### src/rtl/alu_issue.sv
// alu_issue: issue register in front of the ALU. It forwards EX/MEM results
// to the source operands, selects operand b, detects load-use hazards and
// issues bubbles. It honours stall and flush.
// Optional feature macro: ALU_ISSUE_FWD_EN. When it is defined, the forwarding
// muxes are present. When it is undefined, any RAW dependency on EX or MEM
// raises hazard instead of being forwarded.
module alu_issue #(
  parameter int unsigned n = 32
) (
  input  logic         clk,
  input  logic         rst_n,
  input  logic         in_valid,
  input  logic [4:0]   rs_addr,
  input  logic [4:0]   rt_addr,
  input  logic [4:0]   rd_addr,
  input  logic [n-1:0] rs_val,
  input  logic [n-1:0] rt_val,
  input  logic [n-1:0] imm,
  input  logic [4:0]   shamt,
  input  logic         alu_src,
  input  logic         shift_src,
  input  logic [2:0]   op_in,
  input  logic         reg_write_in,
  input  logic         mem_read_in,
  input  logic [n-1:0] ex_fwd_val,
  input  logic [4:0]   mem_rd,
  input  logic         mem_reg_write,
  input  logic [n-1:0] mem_fwd_val,
  input  logic         stall,
  input  logic         flush,
  output logic         ex_valid,
  output logic [n-1:0] ex_a,
  output logic [n-1:0] ex_b,
  output logic [2:0]   ex_op,
  output logic [4:0]   ex_rd,
  output logic         ex_reg_write,
  output logic         ex_mem_read,
  output logic [n-1:0] ex_store_data,
  output logic         hazard
);

  localparam int unsigned AW  = 5;
  localparam int unsigned OPW = 3;

  logic           ex_valid_q, ex_valid_d;
  logic [n-1:0]   ex_a_q, ex_a_d;
  logic [n-1:0]   ex_b_q, ex_b_d;
  logic [OPW-1:0] ex_op_q, ex_op_d;
  logic [AW-1:0]  ex_rd_q, ex_rd_d;
  logic           ex_reg_write_q, ex_reg_write_d;
  logic           ex_mem_read_q, ex_mem_read_d;
  logic [n-1:0]   ex_store_data_q, ex_store_data_d;

  logic [n-1:0]   fwd_rs_c, fwd_rt_c;
  logic [n-1:0]   op_a_c, op_b_c;
  logic           hazard_c;

`ifdef ALU_ISSUE_FWD_EN
  // Forward select per source: $0 never forwards, EX (non-load) beats MEM
  always_comb begin
    fwd_rs_c = rs_val;
    fwd_rt_c = rt_val;
    if (rs_addr != AW'(0)) begin
      if (ex_valid_q && ex_reg_write_q && (ex_rd_q == rs_addr) && !ex_mem_read_q)
        fwd_rs_c = ex_fwd_val;
      else if (mem_reg_write && (mem_rd == rs_addr))
        fwd_rs_c = mem_fwd_val;
    end
    if (rt_addr != AW'(0)) begin
      if (ex_valid_q && ex_reg_write_q && (ex_rd_q == rt_addr) && !ex_mem_read_q)
        fwd_rt_c = ex_fwd_val;
      else if (mem_reg_write && (mem_rd == rt_addr))
        fwd_rt_c = mem_fwd_val;
    end
  end

  // Load-use hazard: a load in EX cannot be forwarded to its consumer
  always_comb begin
    hazard_c = in_valid && ex_valid_q && ex_mem_read_q && (ex_rd_q != AW'(0)) &&
               ((ex_rd_q == rs_addr) || (ex_rd_q == rt_addr));
  end
`else
  logic unused_fwd_vals;
  assign unused_fwd_vals = ^{ex_fwd_val, mem_fwd_val};

  // No forwarding network: sources always come straight from the regfile
  always_comb begin
    fwd_rs_c = rs_val;
    fwd_rt_c = rt_val;
  end

  // Any RAW dependency on an in-flight EX or MEM write must wait
  always_comb begin
    logic raw_rs, raw_rt;
    raw_rs = (rs_addr != AW'(0)) &&
             ((ex_valid_q && ex_reg_write_q && (ex_rd_q == rs_addr)) ||
              (mem_reg_write && (mem_rd == rs_addr)));
    raw_rt = (rt_addr != AW'(0)) &&
             ((ex_valid_q && ex_reg_write_q && (ex_rd_q == rt_addr)) ||
              (mem_reg_write && (mem_rd == rt_addr)));
    hazard_c = in_valid && (raw_rs || raw_rt);
  end
`endif

  // Operand selection: shifts take rt as a and zero-extended shamt as b
  always_comb begin
    op_a_c = shift_src ? fwd_rt_c : fwd_rs_c;
    if (shift_src)
      op_b_c = n'(shamt);
    else if (alu_src)
      op_b_c = imm;
    else
      op_b_c = fwd_rt_c;
  end

  // Next-state: flush > stall > hazard bubble > load
  always_comb begin
    ex_valid_d      = ex_valid_q;
    ex_a_d          = ex_a_q;
    ex_b_d          = ex_b_q;
    ex_op_d         = ex_op_q;
    ex_rd_d         = ex_rd_q;
    ex_reg_write_d  = ex_reg_write_q;
    ex_mem_read_d   = ex_mem_read_q;
    ex_store_data_d = ex_store_data_q;
    if (flush || (!stall && hazard_c)) begin
      ex_valid_d      = 1'b0;
      ex_a_d          = '0;
      ex_b_d          = '0;
      ex_op_d         = '0;
      ex_rd_d         = '0;
      ex_reg_write_d  = 1'b0;
      ex_mem_read_d   = 1'b0;
      ex_store_data_d = '0;
    end else if (!stall) begin
      ex_valid_d      = in_valid;
      ex_a_d          = op_a_c;
      ex_b_d          = op_b_c;
      ex_op_d         = op_in;
      ex_rd_d         = rd_addr;
      ex_reg_write_d  = in_valid && reg_write_in;
      ex_mem_read_d   = in_valid && mem_read_in;
      ex_store_data_d = fwd_rt_c;
    end
  end

  // Stage register with asynchronous clear
  always_ff @(posedge clk or negedge rst_n) begin
    if (!rst_n) begin
      ex_valid_q      <= 1'b0;
      ex_a_q          <= '0;
      ex_b_q          <= '0;
      ex_op_q         <= '0;
      ex_rd_q         <= '0;
      ex_reg_write_q  <= 1'b0;
      ex_mem_read_q   <= 1'b0;
      ex_store_data_q <= '0;
    end else begin
      ex_valid_q      <= ex_valid_d;
      ex_a_q          <= ex_a_d;
      ex_b_q          <= ex_b_d;
      ex_op_q         <= ex_op_d;
      ex_rd_q         <= ex_rd_d;
      ex_reg_write_q  <= ex_reg_write_d;
      ex_mem_read_q   <= ex_mem_read_d;
      ex_store_data_q <= ex_store_data_d;
    end
  end

  assign ex_valid      = ex_valid_q;
  assign ex_a          = ex_a_q;
  assign ex_b          = ex_b_q;
  assign ex_op         = ex_op_q;
  assign ex_rd         = ex_rd_q;
  assign ex_reg_write  = ex_reg_write_q;
  assign ex_mem_read   = ex_mem_read_q;
  assign ex_store_data = ex_store_data_q;
  assign hazard        = hazard_c;

endmodule
### config.mk
export PLATFORM = ihp-sg13g2
export DESIGN_NAME = alu_issue
export DESIGN_NICKNAME = d
export VERILOG_FILES = /design/src/rtl/alu_issue.sv
export SDC_FILE = /design/constraint.sdc
export NUM_CORES = 1
export LEC_CHECK = 0
export BUFFER_PORTS_ARGS = -buffer_cell sg13g2_buf_2
export CORE_MARGIN = 20
export CORE_UTILIZATION = 48
export CTS_CLUSTER_DIAMETER = 80
export DETAILED_ROUTE_END_ITERATION = 12
export PLACE_DENSITY = 0.82
export SETUP_SLACK_MARGIN = 0.4
export SLEW_MARGIN = 20
export SYNTH_ARGS = -nofsm -noshare
export SYNTH_HDL_FRONTEND = slang
export SYNTH_SLANG_ARGS = --single-unit
### constraint.sdc
create_clock -name clk -period 1.25 [get_ports clk]
set_input_delay 0.25 -clock clk [delete_from_list [all_inputs] [get_ports clk]]
set_output_delay 0.25 -clock clk [all_outputs]
set_load 0.1 [all_outputs]
==> results of run 1 <==
[cell type report]
| cell class | instances | area (um2) | area share [%] |
|---|---|---|---|
| Clock buffer | 27 | 821.9 | 4.161 |
| Clock inverter | 5 | 27.22 | 0.1378 |
| Inverter | 4 | 21.77 | 0.1102 |
| Multi-Input combinational cell | 443 | 4336 | 21.95 |
| Sequential cell | 107 | 5434 | 27.51 |
| Timing Repair Buffer | 469 | 9110 | 46.12 |
[stage by stage]
stage                     power [W]  area [um2]  instances  hold WS, ps  TNS, ps
final                       0.01083       19750       1055        136.4   -58570
after global routing        0.01097       19750       1055        109.3   -64150
after detailed placement   0.006500       12970        907        274.7   -15540
after floorplan            0.005962       10250        600        347.0   -575.9
after CTS                   0.01026       18260       1001        95.85    -6348
after global placement     0.006474       12910        898        270.3   -12480
[worst max-delay path: stages, from the launching register on]
cell and delay [ps]:
dfrbpq_2 220, buf_1 110, buf_1 90, xor2_1 190, nor4_2 70, a22oi_1 220, a21oi_2 150, buf_8 120
buf_8 70, buf_8 70, buf_8 70, buf_16 80, buf_16 80, buf_16 80, o21ai_1 230
[power by group through the flow]
stage                     registers, W  logic (W)  clock network, W
after global routing           0.00512    0.00251           0.00334
after detailed placement       0.00497    0.00153                 0
final                          0.00511    0.00246           0.00325
after global placement         0.00497    0.00151                 0
after floorplan                0.00561   0.000352                 0
after CTS                      0.00507    0.00211           0.00308
[registers in the layout, indices dropped and copies added, names as in the netlist]
| name | flops |
|---|---|
| ex_rd | 5 |
| ex_reg_write | 1 |
| ex_b | 32 |
| ex_op | 3 |
| ex_store_data | 32 |
| ex_valid | 1 |
| ex_a | 32 |
| ex_mem_read | 1 |
[worst max-delay path by stage]
stage / start / endpoint / slack [ps] / depth (start not counted)
finish: ex_rd[2] / ex_store_data[27] / -810 / 14
global route: ex_rd[2] / ex_store_data[27] / -900 / 14
CTS: ex_rd[3] / ex_reg_write / -240 / 16
detailed placement: mem_rd[3] / ex_a[15] / -310 / 9
global placement: rs_addr[0] / ex_a[25] / -170 / 8
floorplan: ex_rd[0] / hazard / -30 / 6
[synth_stat cells]
cell      instances  area [um2]
inv_1             4       21.77
dfrbpq_1        107        5242
mux2_1           59        1070
a21oi_1           7       63.50
nor4_1            4       43.55
buf_4             6       87.09
o21ai_1         111        1007
nor2_1            2       14.52
buf_2             2       18.14
nor2b_1           6       54.43
xor2_1           16       232.2
nor3_1            1       9.072
buf_16            6       272.2
nand2_1         221        1604
buf_1            32       232.2
nand3_1           1       9.072
or2_1             4       36.29
nand3b_1          3       38.10
a22oi_1           2       21.70
a221oi_1          4       58.06
nor4_2            2       43.55
[cells in the final DEF (no fill, tap or decap)]
master	Yosys	routed
a21oi_1	7	6
a21oi_2	0	1
a221oi_1	4	4
a22oi_1	2	2
buf_1	32	167
buf_16	6	148
buf_2	2	154
buf_4	6	3
buf_8	0	24
dfrbpq_1	107	1
dfrbpq_2	0	106
inv_1	4	9
mux2_1	59	59
nand2_1	221	220
nand2_2	0	1
nand3_1	1	1
nand3b_1	3	3
nor2_1	2	2
nor2b_1	6	6
nor3_1	1	1
nor4_1	4	2
nor4_2	2	4
o21ai_1	111	111
or2_1	4	4
xor2_1	16	16
[what timing repair did]
item,CTS,global route
hold buffers,0,0
setup buffers,62,54
pin swaps,34,37
endpoints found under the setup margin,215,215
resized for setup,437,68
[cell families after synthesis]
| family | share of synthesized area (%) |
|---|---|
| and+or+nand+nor | 18.20 |
| muxes | 10.52 |
| DFF | 51.50 |
| xor gates and xnor gates | 2.282 |
| AOI/OAI and AO/OA | 11.30 |
| buffers and inverters | 6.203 |
[routing by layer]
| layer | wire length (um) | track usage (%) | vias to the layer above |
|---|---|---|---|
| Metal1 | - | - | 2978 |
| Metal2 | 23410 | 39.14 | 3815 |
| Metal3 | 18540 | 19.64 | 899 |
| Metal4 | 8481 | 1.642 | 29 |
| Metal5 | 203 | 0.1548 | - |
==> summary.txt, run 1 <==
Global route
  • Vias in the first global route: 6362
  • First-pass GRT wire length: 54570 um
  • Initial antenna violation count: 0
  • Total track usage: 14.53%
  • Largest net degree at the start of global routing: 17
  • Total grt overflow: 0

STA
  • Slew at the pin closest to its max-slew limit: 278.4 ps
  • RSZ-0062 raised after global routing: yes
  • Final number of hold-violating endpoints: 0
  • Final Setup Violations: 108
  • Relative slew slack: 88.90%
  • Final worst slack: -808.9 ps
  • Skew final: 8.274 ps
  • FMAX: 485.7 MHz
  • Max-fanout violation count: 1
  • Final min period: 2059 ps
  • Final period util: 164.7%
  • Fin. max-slew vios: 0

Routing
  • Vias: 7721
  • Vias per cell: 7.318
  • WL per Instance: 48.00 um
  • Drt total wl: 50640 um
  • DRT antenna net count: 0
  • Initial DRC count: 1019
  • DRC violations left: 0
  • First-pass iteration count of the detailed router: 4

Min path
  • Worst Hold Path EP: ex_valid
  • Hold Path Depth: 2
  • HP Class: in2reg
  • HP Start: flush

Pwr
  • Sw Ratio: 25.12%
  • Leak: 403.6 nW
  • Pint: 0.008106 W
  • Clock share of power: 30.0%
  • Peak VDD IR: 8132 uV
  • Logic pwr share: 22.7%
  • Power Density: 548.1 mW/mm2
  • Switching power: 0.002719 W
  • Sequential group share of total power: 47.2%

Critical path
  • Worst R2R Path Depth: 14
  • R2r setup slk: -810 ps
  • Reg-to-reg endpoint: ex_store_data[27]
  • Startpoint types: flop
  • Crit path max fanout: 8
  • Reg-to-Reg Start: ex_rd[2]
  • CP Data Arrival Time: 2160 ps
  • Worst EP required: 1350 ps
  • Worst Setup End Kind: flop
  • Critical path type: reg2reg

Clock tree
  • CTS Buf Count: 17
  • Deepest level of the CTS H-tree: 4
  • Clk buf depth: 2
  • Clk Latency, worst-skew pair: 300 ps
  • CTS Root Cell: buf_8
  • CTS Sinks: 107
  • Worst-path clk slew: 30 ps
  • CTS tree: done

Placed design
  • Buffers added on ports: 241
  • Routability congestion estimate: 0.5832
  • DP Wirelength: 21900 um
  • Place WS: -310.3 ps

Run
  • # Max-Cap Violations: 0

Die
  • Die Wd: 185.6 um
  • Io pins: 306
  • Core Rows: 37
  • Initial Utilization: 50.04%
  • Die area: 0.03445 mm2
  • Tapcells: 0
  • Core box area: 0.02034 mm2
  • Die height: 185.6 um

Synth
  • Syn Area/Cell: 16.96 um2
  • Synth warn: 1
  • Synthesis-stage register bit count: 107
  • Synth unique cells: 21
  • Syn Nets: 798
  • Synth Instances: 600
  • Synthesized area: 0.01018 mm2
  • Sequential element share of the synthesized area: 51.50%

Layout
  • Nets@finish: 1240
  • Fill cells: 223
  • Utilization after layout: 97.10%
  • Share of post-route cells with drive strength above 1: 41.80%
  • Syn-to-layout area delta: 94.05%
  • Ant. Diodes: 0

Status
  • Status: finished, violations left
  • Failing checks: fanout limit, setup timing
Note: power is estimated with default switching activity, not from simulation.
==> inputs of run 2 (changes only) <==
Settings changed: REMOVE_ABC_BUFFERS set to 1, SETUP_SLACK_MARGIN 0.4 to 0.5.
==> run 2 against run 1 <==
  * The flow still finishes with violations (fanout limit, setup timing)
  * Maximum frequency rose by 10%
  * Clock skew fell by 1.7 ps
  * Critical path depth rose by 3
  * Global-route usage fell by 1.9 points
  * Clock power fell by 7.4%
  * Via count fell by 11%
  * Sequential share of layout area rose by 1.5 points
  * Design area fell by 5.4%
  * Count of clock-buffer cells in the layout fell by 10
  * Routed wire length fell by 14%
  * Sequential power barely moved
  * Critical endpoint is now ex_valid
  * Largest cell class unchanged
==> summary.txt, run 2 (synthesized netlist as in run 1, its figures left out) <==
Clock tree
  • CTS Sinks: 107 (unchanged)
  • Clk Latency, worst-skew pair: 300 ps (about the same)
  • CTS Root Cell: buf_8
  • CTS tree: done
  • Worst-path clk slew: 30 ps (about the same)
  • Clk buf depth: 2 (unchanged)
  • CTS Buf Count: 17 (unchanged)
  • Deepest level of the CTS H-tree: 4 (unchanged)
  • Hold-fix buffers, CTS: 0 (unchanged)

Critical path
  • Crit path max fanout: 3 (-5)
  • Worst Setup End Kind: flop
  • Reg-to-Reg Start: ex_rd[3]
  • CP startpoint: rs_addr[1]
  • Worst EP required: 1410 ps (+60 ps)
  • CP Data Arrival Time: 2020 ps (-140 ps)
  • Startpoint types: input pin
  • Critical path type: in2reg

STA
  • FMAX: 536.5 MHz (+10%)
  • Worst hold margin: 140.7 ps (+4.306 ps)
  • Final min period: 1864 ps (-194.9 ps)
  • Final number of hold-violating endpoints: 0 (unchanged)
  • Final period util: 149.1% (-16 points)
  • Setup_tns: -45800 ps (+12770 ps)
  • Max-fanout violation count: 1 (unchanged)
  • Slew at the pin closest to its max-slew limit: 256.2 ps (-22.21 ps)
  • Skew final: 6.538 ps (-1.736 ps)
  • Final Setup Violations: 108 (unchanged)
  • Relative slew slack: 89.78% (+0.89 points)
  • Fin. max-slew vios: 0 (unchanged)
  • RSZ-0062 raised after global routing: yes
  • Final worst slack: -614.0 ps (+194.9 ps)

Run
  • # Max-Cap Violations: 0 (unchanged)

Global route
  • Total grt overflow: 0 (unchanged)
  • Initial antenna violation count: 0 (unchanged)
  • First-pass GRT wire length: 47800 um (-12%)
  • Largest net degree at the start of global routing: 17 (unchanged)
  • Vias in the first global route: 5971 (-6.1%)
  • Total track usage: 12.64% (-1.9 points)

Routing
  • First-pass iteration count of the detailed router: 5 (+1)
  • DRC violations left: 0 (unchanged)
  • Initial DRC count: 859 (-16%)
  • Metal2 WL: 20740 um (-11%)
  • Metal4 wire len: 5953 um (-30%)
  • Drt total wl: 43430 um (-14%)
  • Metal3 wire length: 16600 um (-10%)
  • Vias: 6900 (-11%)
  • DRT antenna net count: 0 (unchanged)
  • WL per Instance: 43.39 um (-9.6%)
  • Vias per cell: 6.893 (-5.8%)
  • Top Metal Used: Metal5

Pwr
  • Peak VDD IR: 13170 uV (+62%)
  • Power Density: 556.7 mW/mm2 (+1.6%)
  • Pint: 0.007925 W (-2.2%)
  • Leak: 416.8 nW (+3.3%)
  • Switching power: 0.002478 W (-8.9%)
  • Sequential group share of total power: 49.0% (+1.8 points)
  • Logic pwr share: 22.1% (-0.6 points)
  • Sw Ratio: 23.82% (-1.3 points)
  • Clock share of power: 28.9% (-1.1 points)

Min path
  • HP Start: rt_val[12]
  • HP Class: in2reg

Placed design
  • DP Wirelength: 21420 um (-2.2%)
  • Buffers added on ports: 241 (unchanged)
  • Routability congestion estimate: 0.5790 (-0.72%)

Die
  • Die area: 0.03445 mm2 (unchanged)
  • Core box area: 0.02034 mm2 (unchanged)
  • Core Rows: 37 (unchanged)
  • Die Wd: 185.6 um (unchanged)
  • Die height: 185.6 um (unchanged)
  • Tapcells: 0 (unchanged)
  • Initial Utilization: 50.04% (unchanged)
  • Io pins: 306 (unchanged)

Layout
  • Share of post-route cells with drive strength above 1: 42.76% (+0.96 points)
  • Fill cells: 420 (+88%)
  • Ant. Diodes: 0 (unchanged)
  • Most common cell after layout, fill and taps aside: nand2_1
  • Nets@finish: 1196 (-3.5%)
  • Syn-to-layout area delta: 83.58%
  • Commonest non-fill, non-tap cells in the layout: 220 x nand2_1, 152 x buf_2, 122 x buf_16, 122 x buf_1, 111 x o21ai_1

Status
  • Failing checks: fanout limit, setup timing
  • Status: finished, violations left
==> run 2: cell types whose count changed in the layout (fill, tap and decap cells not counted) <==
cell / delta
dfrbpq_1: +4
buf_16: -26
buf_4: -2
dfrbpq_2: -4
buf_2: -2
buf_8: +21
buf_1: -45
==> run 2: cell type report <==
class                   instances  area, um2  share of cell area, %
inverters                       4      21.77                 0.1165
repair buffers                425       8125                  43.48
flip-flops and latches        107       5427                  29.04
multi-input cells             443       4336                  23.21
clock buffers                  17      749.3                  4.010
clock inverters                 5      27.22                 0.1456
==> run 2: critical path, cell delays in order <==
cell and delay (ps):
buf_2 80, buf_1 90, nor4_2 190, a221oi_1 180, a22oi_1 200, buf_1 120, buf_1 70, buf_1 60
buf_1 60, buf_1 80, buf_1 70, buf_1 80, buf_1 100, buf_1 90, buf_2 90, nand3_1 80
a21oi_1 120
==> run 2: metal layers <==
| metal | vias to the layer above | global-route usage [%] |
|---|---|---|
| Metal5 | - | 0 |
| Metal3 | 679 | 18.33 |
| Metal1 | 2883 | - |
| Metal2 | 3309 | 32.79 |
| Metal4 | 29 | 1.248 |
==> run 2: timing repair <==
item | 4_1_cts | 5_1_grt
resized for setup | 259 | 211
pin swaps | 46 | 9
endpoints found under the setup margin | 215 | 215
setup buffers | 42 | 30
==> run 2: through the flow <==
stage | instance area (um2) | power [W] | cells | worst slack (ps) | util, %
after global placement | 12980 | 0.006457 | 906 | -207.5 | 63.79
after floorplan | 9569 | 0.005915 | 554 | -2862 | -
after detailed placement | 12980 | 0.006478 | 907 | -456.9 | 63.83
after CTS | 16380 | 0.009772 | 971 | -242.7 | 80.50
after global routing | 18690 | 0.01060 | 1001 | -621.3 | 91.87
final | 18690 | 0.01040 | 1001 | -614.0 | 91.87
==> run 2: final timing paths <==
| kind | endpoint | slack (ps) | cells after the start |
|---|---|---|---|
| setup / recovery | ex_valid | -610 | 17 |
| hold / removal | ex_store_data[12] | 140 | 3 |
| setup reg to reg | ex_valid | -570 | 16 |
| hold reg to reg | ex_a[23] | 300 | 2 |
| max in group asynchronous | ex_a[25] | 600 | 3 |
| min in group asynchronous | ex_store_data[12] | 250 | 1 |
==> run 2: power groups by stage <==
stage	Combinational [W]	Clock, W	Sequential [W]
final	0.00230	0.00301	0.00510
after global routing	0.00237	0.00313	0.00510
after CTS	0.00185	0.00293	0.00500
after detailed placement	0.00151	0	0.00496
after global placement	0.00150	0	0.00496
after floorplan	0.000308	0	0.00561
==> inputs of run 3 (changes only) <==
==> constraint.sdc (replaced) <==
create_clock -name clk -period 1.25 [get_ports clk]
set_input_delay 0.25 -clock clk [delete_from_list [all_inputs] [get_ports clk]]
set_output_delay 0.25 -clock clk [all_outputs]
set_load 0.005 [all_outputs]
==> run 3 against run 2 <==
  * The flow still finishes with violations (fanout limit, setup timing)
  * Total power is 14% lower
  * Clock power is 3% lower
  * Via count is 16% lower
  * Sequential cell count stayed put
  * Maximum frequency is 24% higher
  * Routed wire length is 33% lower
  * Die area stayed put
  * Critical path type is now reg2out
  * Critical endpoint is now hazard
==> summary.txt, run 3 (synthesized netlist as in run 1, its figures left out) <==
Status
  • Status: finished, violations left
  • Failing checks: fanout limit, setup timing

Pwr
  • Leak: 469.4 nW (+13%)
  • Peak VDD IR: 7556 uV (-43%)
  • Final total power: 0.008929 W (-14%)
  • Power Density: 581.4 mW/mm2 (+4.4%)

Run
  • # Max-Cap Violations: 0 (unchanged)

Layout
  • Most common cell after layout, fill and taps aside: buf_2
  • Layout Cells excl Fill: 1044 (+4.3%)
  • Commonest non-fill, non-tap cells in the layout: 243 x buf_2, 220 x nand2_1, 163 x buf_1
  • Nets@finish: 1239 (+3.6%)
  • Share of post-route cells with drive strength above 1: 35.25% (-7.5 points)
  • Post-route cell area: 0.01536 mm2 (-18%)
  • Syn-to-layout area delta: 50.87%
  • Ant. Diodes: 0 (unchanged)

Global route
  • Total grt overflow: 0 (unchanged)
  • Total track usage: 10.55% (-2.1 points)
  • First-pass GRT wire length: 41040 um (-14%)
  • Initial antenna violation count: 0 (unchanged)
  • Largest net degree at the start of global routing: 17 (unchanged)
  • Vias in the first global route: 5727 (-4.1%)

Placed design
  • Placed cell count: 907 (unchanged)
  • Placed cell area: 0.01305 mm2 (+0.48%)
  • DP Wirelength: 21470 um (+0.25%)
  • Place WS: -280.5 ps (+176.5 ps)
  • Routability congestion estimate: 0.5785 (about the same)
  • Buffers added on ports: 241 (unchanged)

STA
  • Final period util: 119.9% (-29 points)
  • Setup_tns: -13600 ps (+32200 ps)
  • Fin. max-slew vios: 0 (unchanged)
  • Final min period: 1499 ps (-364.9 ps)
  • Skew final: 13.21 ps (+6.670 ps)
  • RSZ-0062 raised after global routing: yes
  • Max-fanout violation count: 1 (unchanged)
  • Relative slew slack: 90.55% (+0.77 points)
  • Final number of hold-violating endpoints: 0 (unchanged)
  • Slew at the pin closest to its max-slew limit: 237.0 ps (-19.24 ps)
  • FMAX: 667.1 MHz (+24%)
  • Final Setup Violations: 98 (-9.3%)
  • Final worst slack: -249.1 ps (+364.9 ps)

Routing
  • Vias per cell: 5.525 (-20%)
  • First-pass iteration count of the detailed router: 5 (unchanged)
  • WL per Instance: 28.05 um (-35%)
  • Initial DRC count: 367 (-57%)
  • Drt total wl: 29280 um (-33%)
  • DRC violations left: 0 (unchanged)
  • DRT antenna net count: 0 (unchanged)
  • Vias: 5768 (-16%)

Die
  • Die area: 0.03445 mm2 (unchanged)
  • Tapcells: 0 (unchanged)
  • Die height: 185.6 um (unchanged)
  • Die Wd: 185.6 um (unchanged)
  • Initial Utilization: 50.04% (unchanged)
  • Core Rows: 37 (unchanged)
  • Io pins: 306 (unchanged)
  • Core box area: 0.02034 mm2 (unchanged)

Clock tree
  • CTS Root Cell: buf_8
  • CTS tree: done
  • Worst-path clk slew: 30 ps (about the same)
  • CTS Buf Count: 17 (unchanged)
  • CTS Sinks: 107 (unchanged)
  • Clk Latency, worst-skew pair: 300 ps (about the same)
  • Hold-fix buffers, CTS: 0 (unchanged)
  • Clk buf depth: 2 (unchanged)
  • Deepest level of the CTS H-tree: 4 (unchanged)

Critical path
  • Worst Setup End Kind: primary output
  • Critical path type: reg2out
  • Startpoint types: flop
  • CP Data Arrival Time: 1250 ps (-770 ps)
  • Worst EP required: 1000 ps (-410 ps)
  • CP startpoint: ex_rd[3]
  • Crit path max fanout: 4 (+1)
  • Reg-to-Reg Start: ex_rd[3]

Min path
  • HP Start: rd_addr[2]
  • HP Class: in2reg
run 3: layer usage:
layer   global-route usage [%]  up-vias  wire (um)  share of wire [%]
Metal1                       -     2976          -                  -
Metal5                       0        -         15              0.051
Metal4                  0.2364        4        782                2.7
Metal3                   17.06      155      12660                 43
Metal2                   25.90     2633      15820                 54
run 3: where the power goes:
part,switching [W],total (W),internal [W]
combinational,0.000475,0.00107,0.000591
sequential,0.0000695,0.00495,0.00488
clock,0.000981,0.00291,0.00193
total,0.00153,0.00893,0.00740
run 3: area by class of cell:
cell class / count / area [um2]
Timing Repair Buffer: 468 / 4908
Inverter: 4 / 21.77
Fill cell: 812 / 4984
Clock inverter: 5 / 27.22
Clock buffer: 17 / 749.3
Multi-Input combinational cell: 443 / 4336
Sequential cell: 107 / 5314
run 3: critical path: stages, from the launching register on:
cell and delay [ps]:
dfrbpq_2 200, buf_1 90, nand2_1 80, a221oi_1 150
a22oi_1 130, a21oi_2 130, buf_8 110, buf_8 70
run 3: timing repair:
item | in CTS | in global routing
hold endpoints to repair | 0 | 0
pin swaps | 5 | 9
resized for setup | 35 | 60
setup buffers | 80 | 35
endpoints found under the setup margin | 215 | 215
run 3: path summary, 6_finish.rpt:
| kind | endpoint | slack [ps] | depth (start not counted) |
|---|---|---|---|
| setup / recovery | hazard | -250 | 7 |
| hold / removal | ex_rd[2] | 130 | 3 |
| setup reg to reg | ex_a[29] | -220 | 12 |
| hold reg to reg | ex_a[0] | 280 | 2 |
| max in group asynchronous | ex_a[6] | 610 | 3 |
| min in group asynchronous | ex_store_data[12] | 240 | 1 |
run 3: metrics by stage:
step	hold slack [ps]	util, %
after floorplan	269.6	-
after global placement	270.4	64.06
after detailed placement	274.6	64.13
after CTS	112.5	71.85
after global routing	115.6	75.50
final	128.7	75.50
